--- src/rtl/pst_sched_ctrl_pkg.sv ---
// Shared types and constants for the PST stimulus scheduler.
package pst_sched_ctrl_pkg;

    typedef enum logic [1:0] {
        ST_IDLE      = 2'd0,
        ST_WAIT_SYNC = 2'd1,
        ST_RUN       = 2'd2,
        ST_DONE      = 2'd3
    } state_t;

    localparam int CUR_W = 8;
    localparam int LEN_W = 8;
    localparam int IDX_W = 2;
    localparam int CNT_W = 8;

    localparam logic [CNT_W-1:0] CONV_TIMEOUT = 8'hFF;

    // A zero-length entry still occupies one gamma cycle.
    function automatic logic [LEN_W-1:0] eff_len(input logic [LEN_W-1:0] len);
        return (len == '0) ? LEN_W'(1) : len;
    endfunction

endpackage

--- src/rtl/pst_sched_ctrl_conv_detect.sv ---
// Convergence detector: counts consecutive in-tolerance error samples per entry.
module pst_conv_detect
    import pst_sched_ctrl_pkg::*;
#(
    parameter int CONV_RUN = 4
) (
    input  logic       clk,
    input  logic       rst,
    input  logic       clear,
    input  logic       sample_valid,
    input  logic [7:0] error_l2,
    input  logic [7:0] err_tol,
    output logic       hit,
    output logic       converged
);

    localparam int RCW = $clog2(CONV_RUN + 1);
    localparam logic [RCW-1:0] RUN_MAX  = RCW'(CONV_RUN);
    localparam logic [RCW-1:0] RUN_LAST = RCW'(CONV_RUN - 1);

    logic [RCW-1:0] run_cnt;
    logic           in_tol;

    assign in_tol = (error_l2 <= err_tol);
    // hit is combinational so the caller can report it on the same clock as an entry end
    assign hit    = sample_valid && in_tol && !converged && (run_cnt == RUN_LAST);

    always_ff @(posedge clk) begin
        if (rst || clear) begin
            run_cnt   <= '0;
            converged <= 1'b0;
        end else if (sample_valid) begin
            if (!in_tol)
                run_cnt <= '0;
            else if (run_cnt != RUN_MAX)
                run_cnt <= run_cnt + RCW'(1);
            if (hit)
                converged <= 1'b1;
        end
    end

endmodule

--- src/rtl/pst_sched_ctrl.sv ---
// Schedules a table of input currents into a 2-layer PST, one entry per span of
// gamma cycles, and reports per-entry convergence of the prediction error.
//
//   state        | meaning
//   ST_IDLE      | waiting for start, outputs quiet, table writable
//   ST_WAIT_SYNC | start seen, waiting for a gamma boundary
//   ST_RUN       | driving an entry, learning enabled
//   ST_DONE      | one-clk completion pulse, table writable
module pst_sched_ctrl
    import pst_sched_ctrl_pkg::*;
#(
    parameter int NPHASE   = 4,
    parameter int CONV_RUN = 4
) (
    input  logic             clk,
    input  logic             rst,
    input  logic             cycle_start,
    input  logic             start,
    input  logic             abort,
    input  logic             cfg_we,
    input  logic [IDX_W-1:0] cfg_addr,
    input  logic [CUR_W-1:0] cfg_cur,
    input  logic [LEN_W-1:0] cfg_len,
    input  logic [2:0]       num_phases,
    input  logic [7:0]       err_tol,
    input  logic [7:0]       error_l2,
    input  logic             error_valid,
    output logic [CUR_W-1:0] cur_out,
    output logic             learn_en,
    output logic [IDX_W-1:0] phase_idx,
    output logic             busy,
    output logic             conv_valid,
    output logic [CNT_W-1:0] conv_cycles,
    output logic             done
);

    state_t           state;
    logic [CUR_W-1:0] cur_tab [NPHASE];
    logic [LEN_W-1:0] len_tab [NPHASE];
    logic [CNT_W-1:0] cycle_cnt;
    logic [IDX_W-1:0] next_idx;
    logic [2:0]       eff_np;
    logic             last_entry;
    logic             entry_end;
    logic             conv_hit;
    logic             converged;
    logic             det_clear;

    assign busy       = (state == ST_WAIT_SYNC) || (state == ST_RUN);
    assign next_idx   = phase_idx + IDX_W'(1);
    assign eff_np     = (num_phases == 3'd0)         ? 3'd1 :
                        (num_phases > 3'(NPHASE))    ? 3'(NPHASE) : num_phases;
    assign last_entry = ({1'b0, phase_idx} == (eff_np - 3'd1));
    assign entry_end  = (state == ST_RUN) && cycle_start &&
                        (({1'b0, cycle_cnt} + 9'd1) >= {1'b0, eff_len(len_tab[phase_idx])});
    assign det_clear  = (state != ST_RUN) || entry_end;

    pst_conv_detect #(.CONV_RUN(CONV_RUN)) u_conv_detect (
        .clk          (clk),
        .rst          (rst),
        .clear        (det_clear),
        .sample_valid (error_valid && (state == ST_RUN)),
        .error_l2     (error_l2),
        .err_tol      (err_tol),
        .hit          (conv_hit),
        .converged    (converged)
    );

    always_ff @(posedge clk) begin
        if (rst) begin
            for (int i = 0; i < NPHASE; i++) begin
                cur_tab[i] <= '0;
                len_tab[i] <= LEN_W'(1);
            end
        end else if (cfg_we && !busy) begin
            cur_tab[cfg_addr] <= cfg_cur;
            len_tab[cfg_addr] <= cfg_len;
        end
    end

    always_ff @(posedge clk) begin
        if (rst) begin
            state       <= ST_IDLE;
            cur_out     <= '0;
            learn_en    <= 1'b0;
            phase_idx   <= '0;
            conv_valid  <= 1'b0;
            conv_cycles <= '0;
            done        <= 1'b0;
            cycle_cnt   <= '0;
        end else begin
            conv_valid <= 1'b0;
            done       <= 1'b0;
            case (state)
                ST_IDLE: begin
                    if (start)
                        state <= ST_WAIT_SYNC;
                end
                ST_WAIT_SYNC: begin
                    if (abort) begin
                        state <= ST_IDLE;
                    end else if (cycle_start) begin
                        state     <= ST_RUN;
                        phase_idx <= '0;
                        cur_out   <= cur_tab[0];
                        learn_en  <= 1'b1;
                        cycle_cnt <= '0;
                    end
                end
                ST_RUN: begin
                    if (abort) begin
                        state     <= ST_IDLE;
                        cur_out   <= '0;
                        learn_en  <= 1'b0;
                        phase_idx <= '0;
                        cycle_cnt <= '0;
                    end else begin
                        // a real convergence wins over a timeout on the same clock
                        if (conv_hit) begin
                            conv_valid  <= 1'b1;
                            conv_cycles <= cycle_cnt;
                        end else if (entry_end && !converged) begin
                            conv_valid  <= 1'b1;
                            conv_cycles <= CONV_TIMEOUT;
                        end
                        if (entry_end) begin
                            cycle_cnt <= '0;
                            if (last_entry) begin
                                state    <= ST_DONE;
                                cur_out  <= '0;
                                learn_en <= 1'b0;
                            end else begin
                                phase_idx <= next_idx;
                                cur_out   <= cur_tab[next_idx];
                            end
                        end else if (cycle_start && (cycle_cnt != CONV_TIMEOUT)) begin
                            cycle_cnt <= cycle_cnt + CNT_W'(1);
                        end
                    end
                end
                ST_DONE: begin
                    done      <= 1'b1;
                    phase_idx <= '0;
                    state     <= ST_IDLE;
                end
                default: state <= ST_IDLE;
            endcase
        end
    end

endmodule

--- config.mk ---
export PLATFORM = ihp-sg13g2
export DESIGN_NAME = pst_sched_ctrl
export DESIGN_NICKNAME = d
export VERILOG_FILES = /design/src/rtl/pst_sched_ctrl_pkg.sv /design/src/rtl/pst_sched_ctrl_conv_detect.sv /design/src/rtl/pst_sched_ctrl.sv
export SDC_FILE = /design/constraint.sdc
export NUM_CORES = 1
export LEC_CHECK = 0
export BUFFER_PORTS_ARGS = -buffer_cell sg13g2_buf_1
export CORE_MARGIN = 22
export CORE_UTILIZATION = 40
export DETAILED_ROUTE_END_ITERATION = 6
export PLACE_DENSITY_LB_ADDON = 0.25
export SLEW_MARGIN = 20
export SYNTH_ARGS = -nofsm -noshare
export SYNTH_HDL_FRONTEND = slang
export SYNTH_HIERARCHICAL = 1
export SYNTH_SLANG_ARGS = --single-unit
--- constraint.sdc ---
create_clock -name clk -period 2 [get_ports clk]
set_clock_uncertainty 0.1 [all_clocks]
set_input_delay 0.4 -clock clk [delete_from_list [all_inputs] [get_ports clk]]
set_output_delay 0.4 -clock clk [all_outputs]
set_load 0.05 [all_outputs]
==> qor.yml, run 1 <==
finalCriticalPeriod_ns: 1.994
number_of_nets_in_the_finished_design: 842
die_height_um: 202.2
tot_gr_track_use_pct: 6.424
cts_tree: "done"
worst_path_largest_cell_delay_ns: 0.25
well_tap_count: 0
critical_path.endpoint_type: "register"
vdd_ir_drop_max_mv: 5.314
synth_warnings: 4
antenna_cells: 0
most-common-layout-cells: "buf_1, tiehi, dfrbpq_1"
failed_checks: "max-fanout violations"
vias: 4691
areaGrowthSynthToFinish_pct: 21.60
number_of_endpoints_failing_setup_at_the_final_stage: 0
first_global_vias: 4687
synth_seq_cells: 101
final_wirelength_um: 19710
path_max_fanout: 8
cellLeakagePower_nw: 822.3
cts.clk_slew.worst_paths_ns: 0.03
drtAntennaViolNets: 0
die_area_um2: 40860
slew_headroom_pct: 85.95
synth.distinct_cells: 36
timing_worst_setup_path_type: "register to register"
worst_skew_pair.late_latency_ns: 0.30
highest_delay_cell_along_the_critical_path: "mux4_1"
post_synth_inst_count: 588
cts-hold-fix-buffers: 0
drt-initial-drc-count: 157
dp_hpwl_um: 15480
worst-slew-pin-transition_ns: 0.3524
grt_remaining_overflow: 0
post_route_cells_drive_above_1_share_pct: 6.320
fp.dieW_um: 202.2
power_per_cell_area_nw_per_um2: 403.7
worstPathCellList: "buf_8 > mux4_1 > or4_1 > nor3_2 > nor4_2 > a21o_1 > a22oi_1 > nand2b_1 > nand2_2 > nor2_2 > buf_1 > o21ai_1 > or2_1 > a21oi_2"
globalplace.congestion: 0.5183
max-clock-path-buffers: 2
timing.final.ws_setup_ns: 0.006205
drcViolationCount: 0
quantity_of_i_o_buffers_inserted_on_ports: 65
avgViaCountPerCell: 5.813
max_fanout_violation_count: 1
rsz0062_at_grt: "yes"
worst_hold_path_type: "primary input to register"
seq_area_frac_synth_pct: 49.46
finish.utilization_pct: 49.71
detail_route.wl_per_cell_um: 24.42
std_cell_rows: 41
clock_tree.htree_level_count: 4
start_kind: "register"
drt_first_pass_iters: 4
largest_net_degree_at_the_start_of_global_routing: 17
result_of_the_run: "complete, but fails checks"
cap_violations: 0
yosys_most_used_dff: "dfrbpq_1"
place_worst_setup_slack_ns: -0.03285
global_route_wire_length_before_repair_um: 30610
design.core.area_um2: 24470
cp_data_required_time_ns: 2.08
timing.final.hold_violations: 0
layout_commonest_cell: "buf_1"
timing.critical_path.arrival_ns: 2.07
setup_total_negative_slack_ns: 0
finalMaxSlewViolations: 0
cts_sinks: 101
min_from: "cfg_cur[6]"
grt_antenna_before_repair: 0
tritoncts.num_buffers: 17
post_synth_instance_area_um2: 10000
fmax_mhz: 501.6
final.hold.worst_slack_ns: 0.1958
syn_area_per_cell_um2: 17.01
clock-root-buffer: "buf_8"
num_io_pins: 66
effective_utilization_at_floorplan_pct: 40.88
final.period_utilization_pct: 99.69
-- per-stage QoR --
stage          instances  instance area, um2  power, W
3_3_place_gp         768               11150  0.003096
3_5_place_dp         768               11150  0.003103
2_1_floorplan        687               10720  0.003025
5_1_grt              807               12170  0.005064
4_1_cts              796               11980  0.004934
6_report             807               12170  0.004912
-- synth_stat cells, drive strengths merged (5+ instances only) --
cell | count | area, um2
a21o | 5 | 63.50
a21oi | 30 | 277.6
a221oi | 12 | 174.2
a22oi | 26 | 282.1
and2 | 17 | 154.2
and3 | 6 | 76.20
buf | 47 | 540.7
dfrbpq | 101 | 4948
inv | 41 | 223.2
mux2 | 16 | 290.3
mux4 | 16 | 609.6
nand2 | 79 | 573.4
nand2b | 17 | 154.2
nand3 | 8 | 72.58
nand3b | 5 | 63.50
nand4 | 9 | 97.98
nor2 | 30 | 221.4
nor2b | 19 | 176.0
nor3 | 25 | 241.3
o21ai | 59 | 535.2
or2 | 6 | 54.43
-- area by class of cell --
type | count | area [um2]
inverters | 41 | 223.2
multi-input cells | 397 | 4367
tie cells | 101 | 733.0
fillers | 1427 | 12310
clock buffers | 17 | 749.3
flip-flops and latches | 101 | 4957
repair buffers | 139 | 1076
clock inverters | 11 | 59.88
-- kinds of logic after synthesis --
| logic type | share of synthesized area (%) |
|---|---|
| xor gates and xnor gates | 0.5804 |
| other | 0.1451 |
| and+or+nand+nor | 19.86 |
| buffers and inverters | 7.636 |
| DFF | 49.46 |
| muxes | 8.996 |
| AOI/OAI and AO/OA | 13.32 |
-- critical path, delay by kind of cell (launching register included) --
kind,cells,cell delay [ns]
simple gates,7,0.77
compound gates,4,0.35
mux,1,0.25
buf+inv,2,0.20
flops,1,0.19
-- flip-flops by register name, indices dropped and copies added (netlist names), 2 cells and up, named ones only --
register and flops:
cur_tab 32, len_tab 32, conv_cycles 8, cur_out 8
cycle_cnt 8, u_conv_detect/run_cnt 3, phase_idx 2, state 2
-- report_power, final --
group	internal, W	total (W)	switching (W)
Clock	0.00121	0.00182	0.000602
Sequential	0.00279	0.00281	0.0000200
Combinational	0.000105	0.000283	0.000178
-- final timing paths --
check	end	slack (ns)	cells past startpoint
setup / recovery	u_conv_detect/run_cnt[2]	0.006	14
hold / removal	cur_tab[0][6]	0.20	3
setup reg to reg	u_conv_detect/run_cnt[2]	0.006	14
hold reg to reg	cur_tab[2][2]	0.20	2
-- metal layers --
metal / up-vias / track usage [%] / routed length (um)
Metal3: 109 / 10.19 / 8715
Metal5: - / 0 / 12
Metal2: 2110 / 16.16 / 10530
Metal1: 2468 / - / -
Metal4: 4 / 0.02150 / 445
-- timing repair --
item	CTS	global route
setup buffers	0	11
setup endpoints to repair	5	32
cloned	0	0
resized for setup	2	23
pin swaps	0	10
(Power assumes the default switching activity.)
==> run 2: changes to the inputs <==
Settings changed: BUFFER_PORTS_ARGS -buffer_cell sg13g2_buf_1 to unset, CORE_MARGIN 22 to unset, DONT_BUFFER_PORTS set to 1.
==> qor.yml, run 2 (same netlist as run 1, synthesis figures left out) <==
vias: 4400  # was 4691
cts.clk_slew.worst_paths_ns: 0.03  # about the same
critical_path.endpoint_type: "register"  # unchanged
critical_path.endpoint: "u_conv_detect/run_cnt[2]"  # unchanged
r2r_cells: 14  # unchanged
finalMaxSlewViolations: 0  # unchanged
final.period_utilization_pct: 100.4  # was 99.69%
critical-path-top-delay-family: "simple AND/OR/NAND/NOR gates"  # unchanged
detail_route.wl_per_cell_um: 25.89  # was 24.42 um
first_global_vias: 4442  # was 4687
worst_skew_pair.late_latency_ns: 0.30  # about the same
ff2ff_setup_slack_ns: -0.008  # was 0.006 ns
dp_hpwl_um: 14180  # was 15480 um
final_wirelength_um: 19000  # was 19710 um
post_route_cells_drive_above_1_share_pct: 7.766  # was 6.320%
drt_first_pass_iters: 4  # unchanged
grt_antenna_before_repair: 0  # unchanged
drt-initial-drc-count: 211  # was 157
result_of_the_run: "complete, but fails checks"  # unchanged
timing.final.ws_setup_ns: -0.008023  # was 0.006205 ns
min_from: "abort"  # was cfg_cur[6]
avgViaCountPerCell: 5.995  # was 5.813
start_kind: "register"  # unchanged
vdd_ir_drop_max_mv: 4.841  # was 5.314 mV
cp_data_required_time_ns: 2.08  # about the same
slew_headroom_pct: 85.23  # was 85.95%
cts-hold-fix-buffers: 0  # unchanged
worst_path_largest_cell_delay_ns: 0.27  # was 0.25 ns
max_fanout_violation_count: 1  # unchanged
cts_tree: "done"  # unchanged
cts_sinks: 101  # unchanged
std_cell_rows: 41  # unchanged
worst_hold_path_type: "primary input to register"  # unchanged
cellLeakagePower_nw: 846.3  # was 822.3 nW
clock_tree.htree_level_count: 4  # unchanged
worst-slew-pin-transition_ns: 0.3703  # was 0.3524 ns
worstPathCellList: "buf_8 > mux4_1 > or4_1 > nor3_2 > nor4_2 > a21o_1 > a22oi_1 > nand2b_2 > nand2_2 > nor2_2 > buf_1 > o21ai_1 > or2_1 > a21oi_2"  # was buf_8 > mux4_1 > or4_1 > nor3_2 > nor4_2 > a21o_1 > a22oi_1 > nand2b_1 > nand2_2 > nor2_2 > buf_1 > o21ai_1 > or2_1 > a21oi_2
hold_depth: 1  # was 3
final.fill_count: 1427  # unchanged
drt-metal2-wl_um: 9861  # was 10530 um
num_io_pins: 66  # unchanged
route.metal4.wl_um: 539  # was 445 um
fmax_mhz: 498.0  # was 501.6 MHz
drcViolationCount: 0  # unchanged
die_area_um2: 37310  # was 40860 um2
timing.final.hold_violations: 0  # unchanged
well_tap_count: 0  # unchanged
fp.dieW_um: 193.2  # was 202.2 um
quantity_of_i_o_buffers_inserted_on_ports: 0  # was 65
timing.critical_path.arrival_ns: 2.09  # was 2.07 ns
dp_cells: 696  # was 768
number_of_endpoints_failing_setup_at_the_final_stage: 1  # was 0
tritoncts.num_buffers: 17  # unchanged
path_max_fanout: 7  # was 8
layout_commonest_cell: "tiehi"  # was buf_1
worst_path_buffer_plus_inverter_count: 2  # unchanged
routed-wl-metal3_um: 8602  # was 8715 um
global_route_wire_length_before_repair_um: 29610  # was 30610 um
grt_remaining_overflow: 0  # unchanged
failed_checks: "max-fanout violations, negative setup slack"  # was max-fanout violations
largest_net_degree_at_the_start_of_global_routing: 56  # was 17
setup_total_negative_slack_ns: -0.008023  # was 0 ns
areaGrowthSynthToFinish_pct: 17.21  # was 21.60%
cp.depth: 14  # unchanged
globalplace.congestion: 0.4600  # was 0.5183
antenna_cells: 0  # unchanged
design.core.area_um2: 24400  # was 24470 um2
rsz0062_at_grt: "yes"  # unchanged
max-clock-path-buffers: 2  # unchanged
drtAntennaViolNets: 0  # unchanged
effective_utilization_at_floorplan_pct: 41.00  # was 40.88%
power.total_w: 0.004885  # was 0.004912 W
tot_gr_track_use_pct: 6.928  # was 6.424%
finalCriticalPeriod_ns: 2.008  # was 1.994 ns
final_instance_count_without_filler_cells: 734  # was 807
most-common-layout-cells: "tiehi, dfrbpq_1, nand2_1"  # was buf_1, tiehi, dfrbpq_1
reg_top3: "cur_tab x32, len_tab x32"  # unchanged
clock-root-buffer: "buf_8"  # unchanged
power_per_cell_area_nw_per_um2: 416.6  # was 403.7 nW/um2
critical_path.reg2reg.endpoint: "u_conv_detect/run_cnt[2]"  # unchanged
die_height_um: 193.2  # was 202.2 um
cap_violations: 0  # unchanged
highest_delay_cell_along_the_critical_path: "mux4_1"  # unchanged
number_of_nets_in_the_finished_design: 769  # was 842
timing_worst_setup_path_type: "register to register"  # unchanged
run 2: cell types whose count changed in the layout (fill, tap and decap cells not counted), sizes merged:
cell,previous run,this run
buf,156,83
run 2: worst register-to-register path, stage delays in order (launching register included):
cell and delay [ns]:
dfrbpq_1 0.18, buf_8 0.10, mux4_1 0.27, or4_1 0.21, nor3_2 0.08, nor4_2 0.05
a21o_1 0.13, a22oi_1 0.14, nand2b_2 0.14, nand2_2 0.05, nor2_2 0.12, buf_1 0.10
o21ai_1 0.05, or2_1 0.11, a21oi_2 0.05
run 2: stage by stage:
step / instance area [um2] / util [%] / worst slack, ns / hold WS [ns]
detailed placement: 10630 / 43.55 / -0.01838 / 0.1878
global placement: 10630 / 43.55 / 0.02723 / 0.1819
finish: 11730 / 48.06 / -0.008023 / 0.05710
global route: 11730 / 48.06 / -0.1110 / 0.02478
floorplan: 10720 / - / 0.01958 / 0.1718
CTS: 11450 / 46.92 / 0.002053 / 0.05380
run 2: worst min path at each step:
stage / endpoint / slack [ns]
4_1_cts: state[1] / 0.05
5_1_grt: state[1] / 0.02
6_report: state[1] / 0.06
2_1_floorplan: cur_tab[2][0] / 0.17
3_5_place_dp: cur_tab[2][1] / 0.19
3_3_place_gp: cur_tab[2][0] / 0.18
run 2: where the power goes:
part,internal (W),switching (W)
clock network,0.00121,0.000612
logic,0.000104,0.000127
registers,0.00279,0.0000359
run 2: layout make-up:
type | count | area, um2 | area share (%)
clock buffers | 17 | 749.3 | 6.390
clock inverters | 11 | 59.88 | 0.5106
inverters | 41 | 223.2 | 1.903
multi-input cells | 397 | 4384 | 37.38
flip-flops and latches | 101 | 4952 | 42.22
tie cells | 101 | 733.0 | 6.251
repair buffers | 66 | 626.0 | 5.338
run 2: layer usage:
metal,track usage (%),part of all wire [%],vias up
Metal1,-,-,2312
Metal2,16.82,52,2003
Metal3,11.39,45,85
Metal4,0.02390,2.8,0
Metal5,0,0,-
run 2: timing repair:
action | in CTS | in global routing
resized for setup | 2 | 32
hold endpoints to repair | 0 | 0
pin swaps | 1 | 10
setup buffers | 0 | 10
setup endpoints to repair | 7 | 32
==> run 3: changes to the inputs <==
Settings changed: CORE_MARGIN set to 22, CTS_BUF_LIST set to sg13g2_buf_16.
==> qor.yml, run 3 (same netlist as run 1, synthesis figures left out) <==
finalCriticalPeriod_ns: 2.064  # was 2.008 ns
reg_top3: "cur_tab x32, len_tab x32"  # unchanged
effective_utilization_at_floorplan_pct: 40.88  # was 41.00%
avgViaCountPerCell: 5.995  # about the same
routed-wl-metal3_um: 8591  # was 8602 um
post_route_cells_drive_above_1_share_pct: 7.027  # was 7.766%
drt-initial-drc-count: 158  # was 211
power_per_cell_area_nw_per_um2: 418.4  # was 416.6 nW/um2
globalplace.congestion: 0.5172  # was 0.4600
final.fill_count: 1432  # was 1427
final_instance_count_without_filler_cells: 740  # was 734
vdd_ir_drop_max_mv: 6.872  # was 4.841 mV
most-common-layout-cells: "tiehi, dfrbpq_1, nand2_1"  # unchanged
timing.final.hold_violations: 0  # unchanged
grt_remaining_overflow: 0  # unchanged
cts_sinks: 101  # unchanged
std_cell_rows: 41  # unchanged
holdPathEnd: "state[1]"  # unchanged
hold_depth: 1  # unchanged
cts-hold-fix-buffers: 0  # unchanged
detailed_place.area_um2: 10670  # was 10630 um2
die_height_um: 202.2  # was 193.2 um
power.internal_w: 0.004142  # was 0.004109 W
well_tap_count: 0  # unchanged
failed_checks: "max-fanout violations, negative setup slack"  # unchanged
cts.clk_slew.worst_paths_ns: 0.03  # about the same
result_of_the_run: "complete, but fails checks"  # unchanged
number_of_endpoints_failing_setup_at_the_final_stage: 17  # was 1
tritoncts.num_buffers: 17  # unchanged
cp_data_required_time_ns: 2.00  # was 2.08 ns
worst-slew-pin-transition_ns: 0.3404  # was 0.3703 ns
dp_cells: 702  # was 696
fmax_mhz: 484.4  # was 498.0 MHz
finish.utilization_pct: 48.11  # was 48.06%
drtAntennaViolNets: 0  # unchanged
drt_first_pass_iters: 4  # unchanged
largest_net_degree_at_the_start_of_global_routing: 56  # unchanged
share_comb_of_total_power_pct: 4.7  # about the same
start_kind: "register"  # unchanged
tot_gr_track_use_pct: 6.211  # was 6.928%
finalMaxSlewViolations: 0  # unchanged
dp_hpwl_um: 14440  # was 14180 um
final_cell_area_um2: 11770  # was 11730 um2
drcViolationCount: 0  # unchanged
slew_headroom_pct: 86.43  # was 85.23%
worst_hold_path_type: "primary input to register"  # unchanged
grt_antenna_before_repair: 0  # unchanged
timing.final.ws_setup_ns: -0.06439  # was -0.008023 ns
timing.critical_path.arrival_ns: 2.06  # was 2.09 ns
multi_input_area_um2: 4367  # was 4384 um2
global_route_wire_length_before_repair_um: 29520  # was 29610 um
layout_commonest_cell: "tiehi"  # unchanged
critical_path.endpoint_type: "register"  # unchanged
die_area_um2: 40860  # was 37310 um2
timing_worst_setup_path_type: "register to register"  # unchanged
vias: 4436  # was 4400
areaGrowthSynthToFinish_pct: 17.68  # was 17.21%
route.metal4.wl_um: 255  # was 539 um
drt-metal2-wl_um: 10290  # was 9861 um
cts_tree: "done"  # unchanged
fp.dieW_um: 202.2  # was 193.2 um
clock-root-buffer: "buf_16"  # was buf_8
power.share.sequential_pct: 57.5  # was 57.9%
detail_route.wl_per_cell_um: 25.86  # was 25.89 um
place_worst_setup_slack_ns: -0.06965  # was -0.01838 ns
switching_share_pct: 15.90  # was 15.87%
num_io_pins: 66  # unchanged
clock_tree.htree_level_count: 4  # unchanged
setup_total_negative_slack_ns: -0.5578  # was -0.008023 ns
final.period_utilization_pct: 103.2  # was 100.4%
first_global_vias: 4458  # was 4442
path_max_fanout: 7  # unchanged
design.core.area_um2: 24470  # was 24400 um2
share_clk_of_total_power_pct: 37.8  # was 37.4%
cellLeakagePower_nw: 848.9  # was 846.3 nW
r2r_cells: 14  # unchanged
max_fanout_violation_count: 1  # unchanged
rsz0062_at_grt: "yes"  # unchanged
max-clock-path-buffers: 2  # unchanged
worst_skew_pair.late_latency_ns: 0.22  # was 0.30 ns
total_switching_power_w: 0.0007832  # was 0.0007754 W
number_of_nets_in_the_finished_design: 775  # was 769
antenna_cells: 0  # unchanged
min_from: "abort"  # unchanged
final-seq-area_um2: 4950  # was 4952 um2
ff2ff_setup_slack_ns: -0.06  # was -0.008 ns
quantity_of_i_o_buffers_inserted_on_ports: 0  # unchanged
final_wirelength_um: 19130  # was 19000 um
cap_violations: 0  # unchanged
==> run 3: cell count changes in the layout (fill, tap and decap cells not counted), sizes merged <==
cell and delta:
buf +6
==> run 3: final cells by class <==
| cell class | instances | area share [%] |
|---|---|---|
| Tie cell | 101 | 6.226 |
| Inverter | 41 | 1.896 |
| Timing Repair Buffer | 72 | 5.687 |
| Sequential cell | 101 | 42.04 |
| Clock inverter | 11 | 0.5086 |
| Multi-Input combinational cell | 397 | 37.09 |
| Clock buffer | 17 | 6.550 |
==> run 3: metal layers <==
layer / global-route usage (%) / part of all wire (%) / up-vias
Metal5: 0 / 0 / -
Metal1: - / - / 2326
Metal3: 10.21 / 45 / 56
Metal4: 0.1075 / 1.3 / 0
Metal2: 15.07 / 54 / 2054
==> run 3: critical path, stage by stage, from the launching register on <==
cell and delay [ns]:
dfrbpq_2 0.19, buf_8 0.09, mux4_1 0.28, buf_1 0.11
a22oi_1 0.11, nor2_2 0.06, nor4_2 0.13, a21o_1 0.14
a22oi_1 0.11, buf_2 0.13, buf_8 0.08, buf_8 0.07
o21ai_1 0.13, a21o_1 0.15, a21oi_2 0.06
==> run 3: worst max path at each step <==
stage                   from                        to  slack (ns)
detailed placement  register  u_conv_detect/run_cnt[1]       -0.07
floorplan           register  u_conv_detect/run_cnt[1]        0.02
finish              register                  register       -0.06
global placement    register  u_conv_detect/run_cnt[1]        0.01
CTS                 register  u_conv_detect/run_cnt[1]      -0.005
global route        register                cur_out[6]       -0.18
==> run 3: power by group through the flow <==
stage / clock (W) / combinational, W / sequential [W]
after detailed placement: 0 / 0.000199 / 0.00285
final: 0.00186 / 0.000232 / 0.00283
after global placement: 0 / 0.000195 / 0.00285
after global routing: 0.00196 / 0.000256 / 0.00283
after CTS: 0.00189 / 0.000203 / 0.00283
after floorplan: 0 / 0.000181 / 0.00284
==> run 3: repair_timing <==
action                     CTS  global route
setup buffers                6             4
pin swaps                    7             9
setup endpoints to repair   24            32
gates resized for setup      5            24
==> run 3: through the flow <==
stage / power, W / hold WS (ns)
floorplan: 0.003025 / 0.1718
global placement: 0.003049 / 0.1826
detailed placement: 0.003054 / 0.1866
CTS: 0.004927 / 0.1239
global route: 0.005055 / 0.1280
finish: 0.004926 / 0.1418
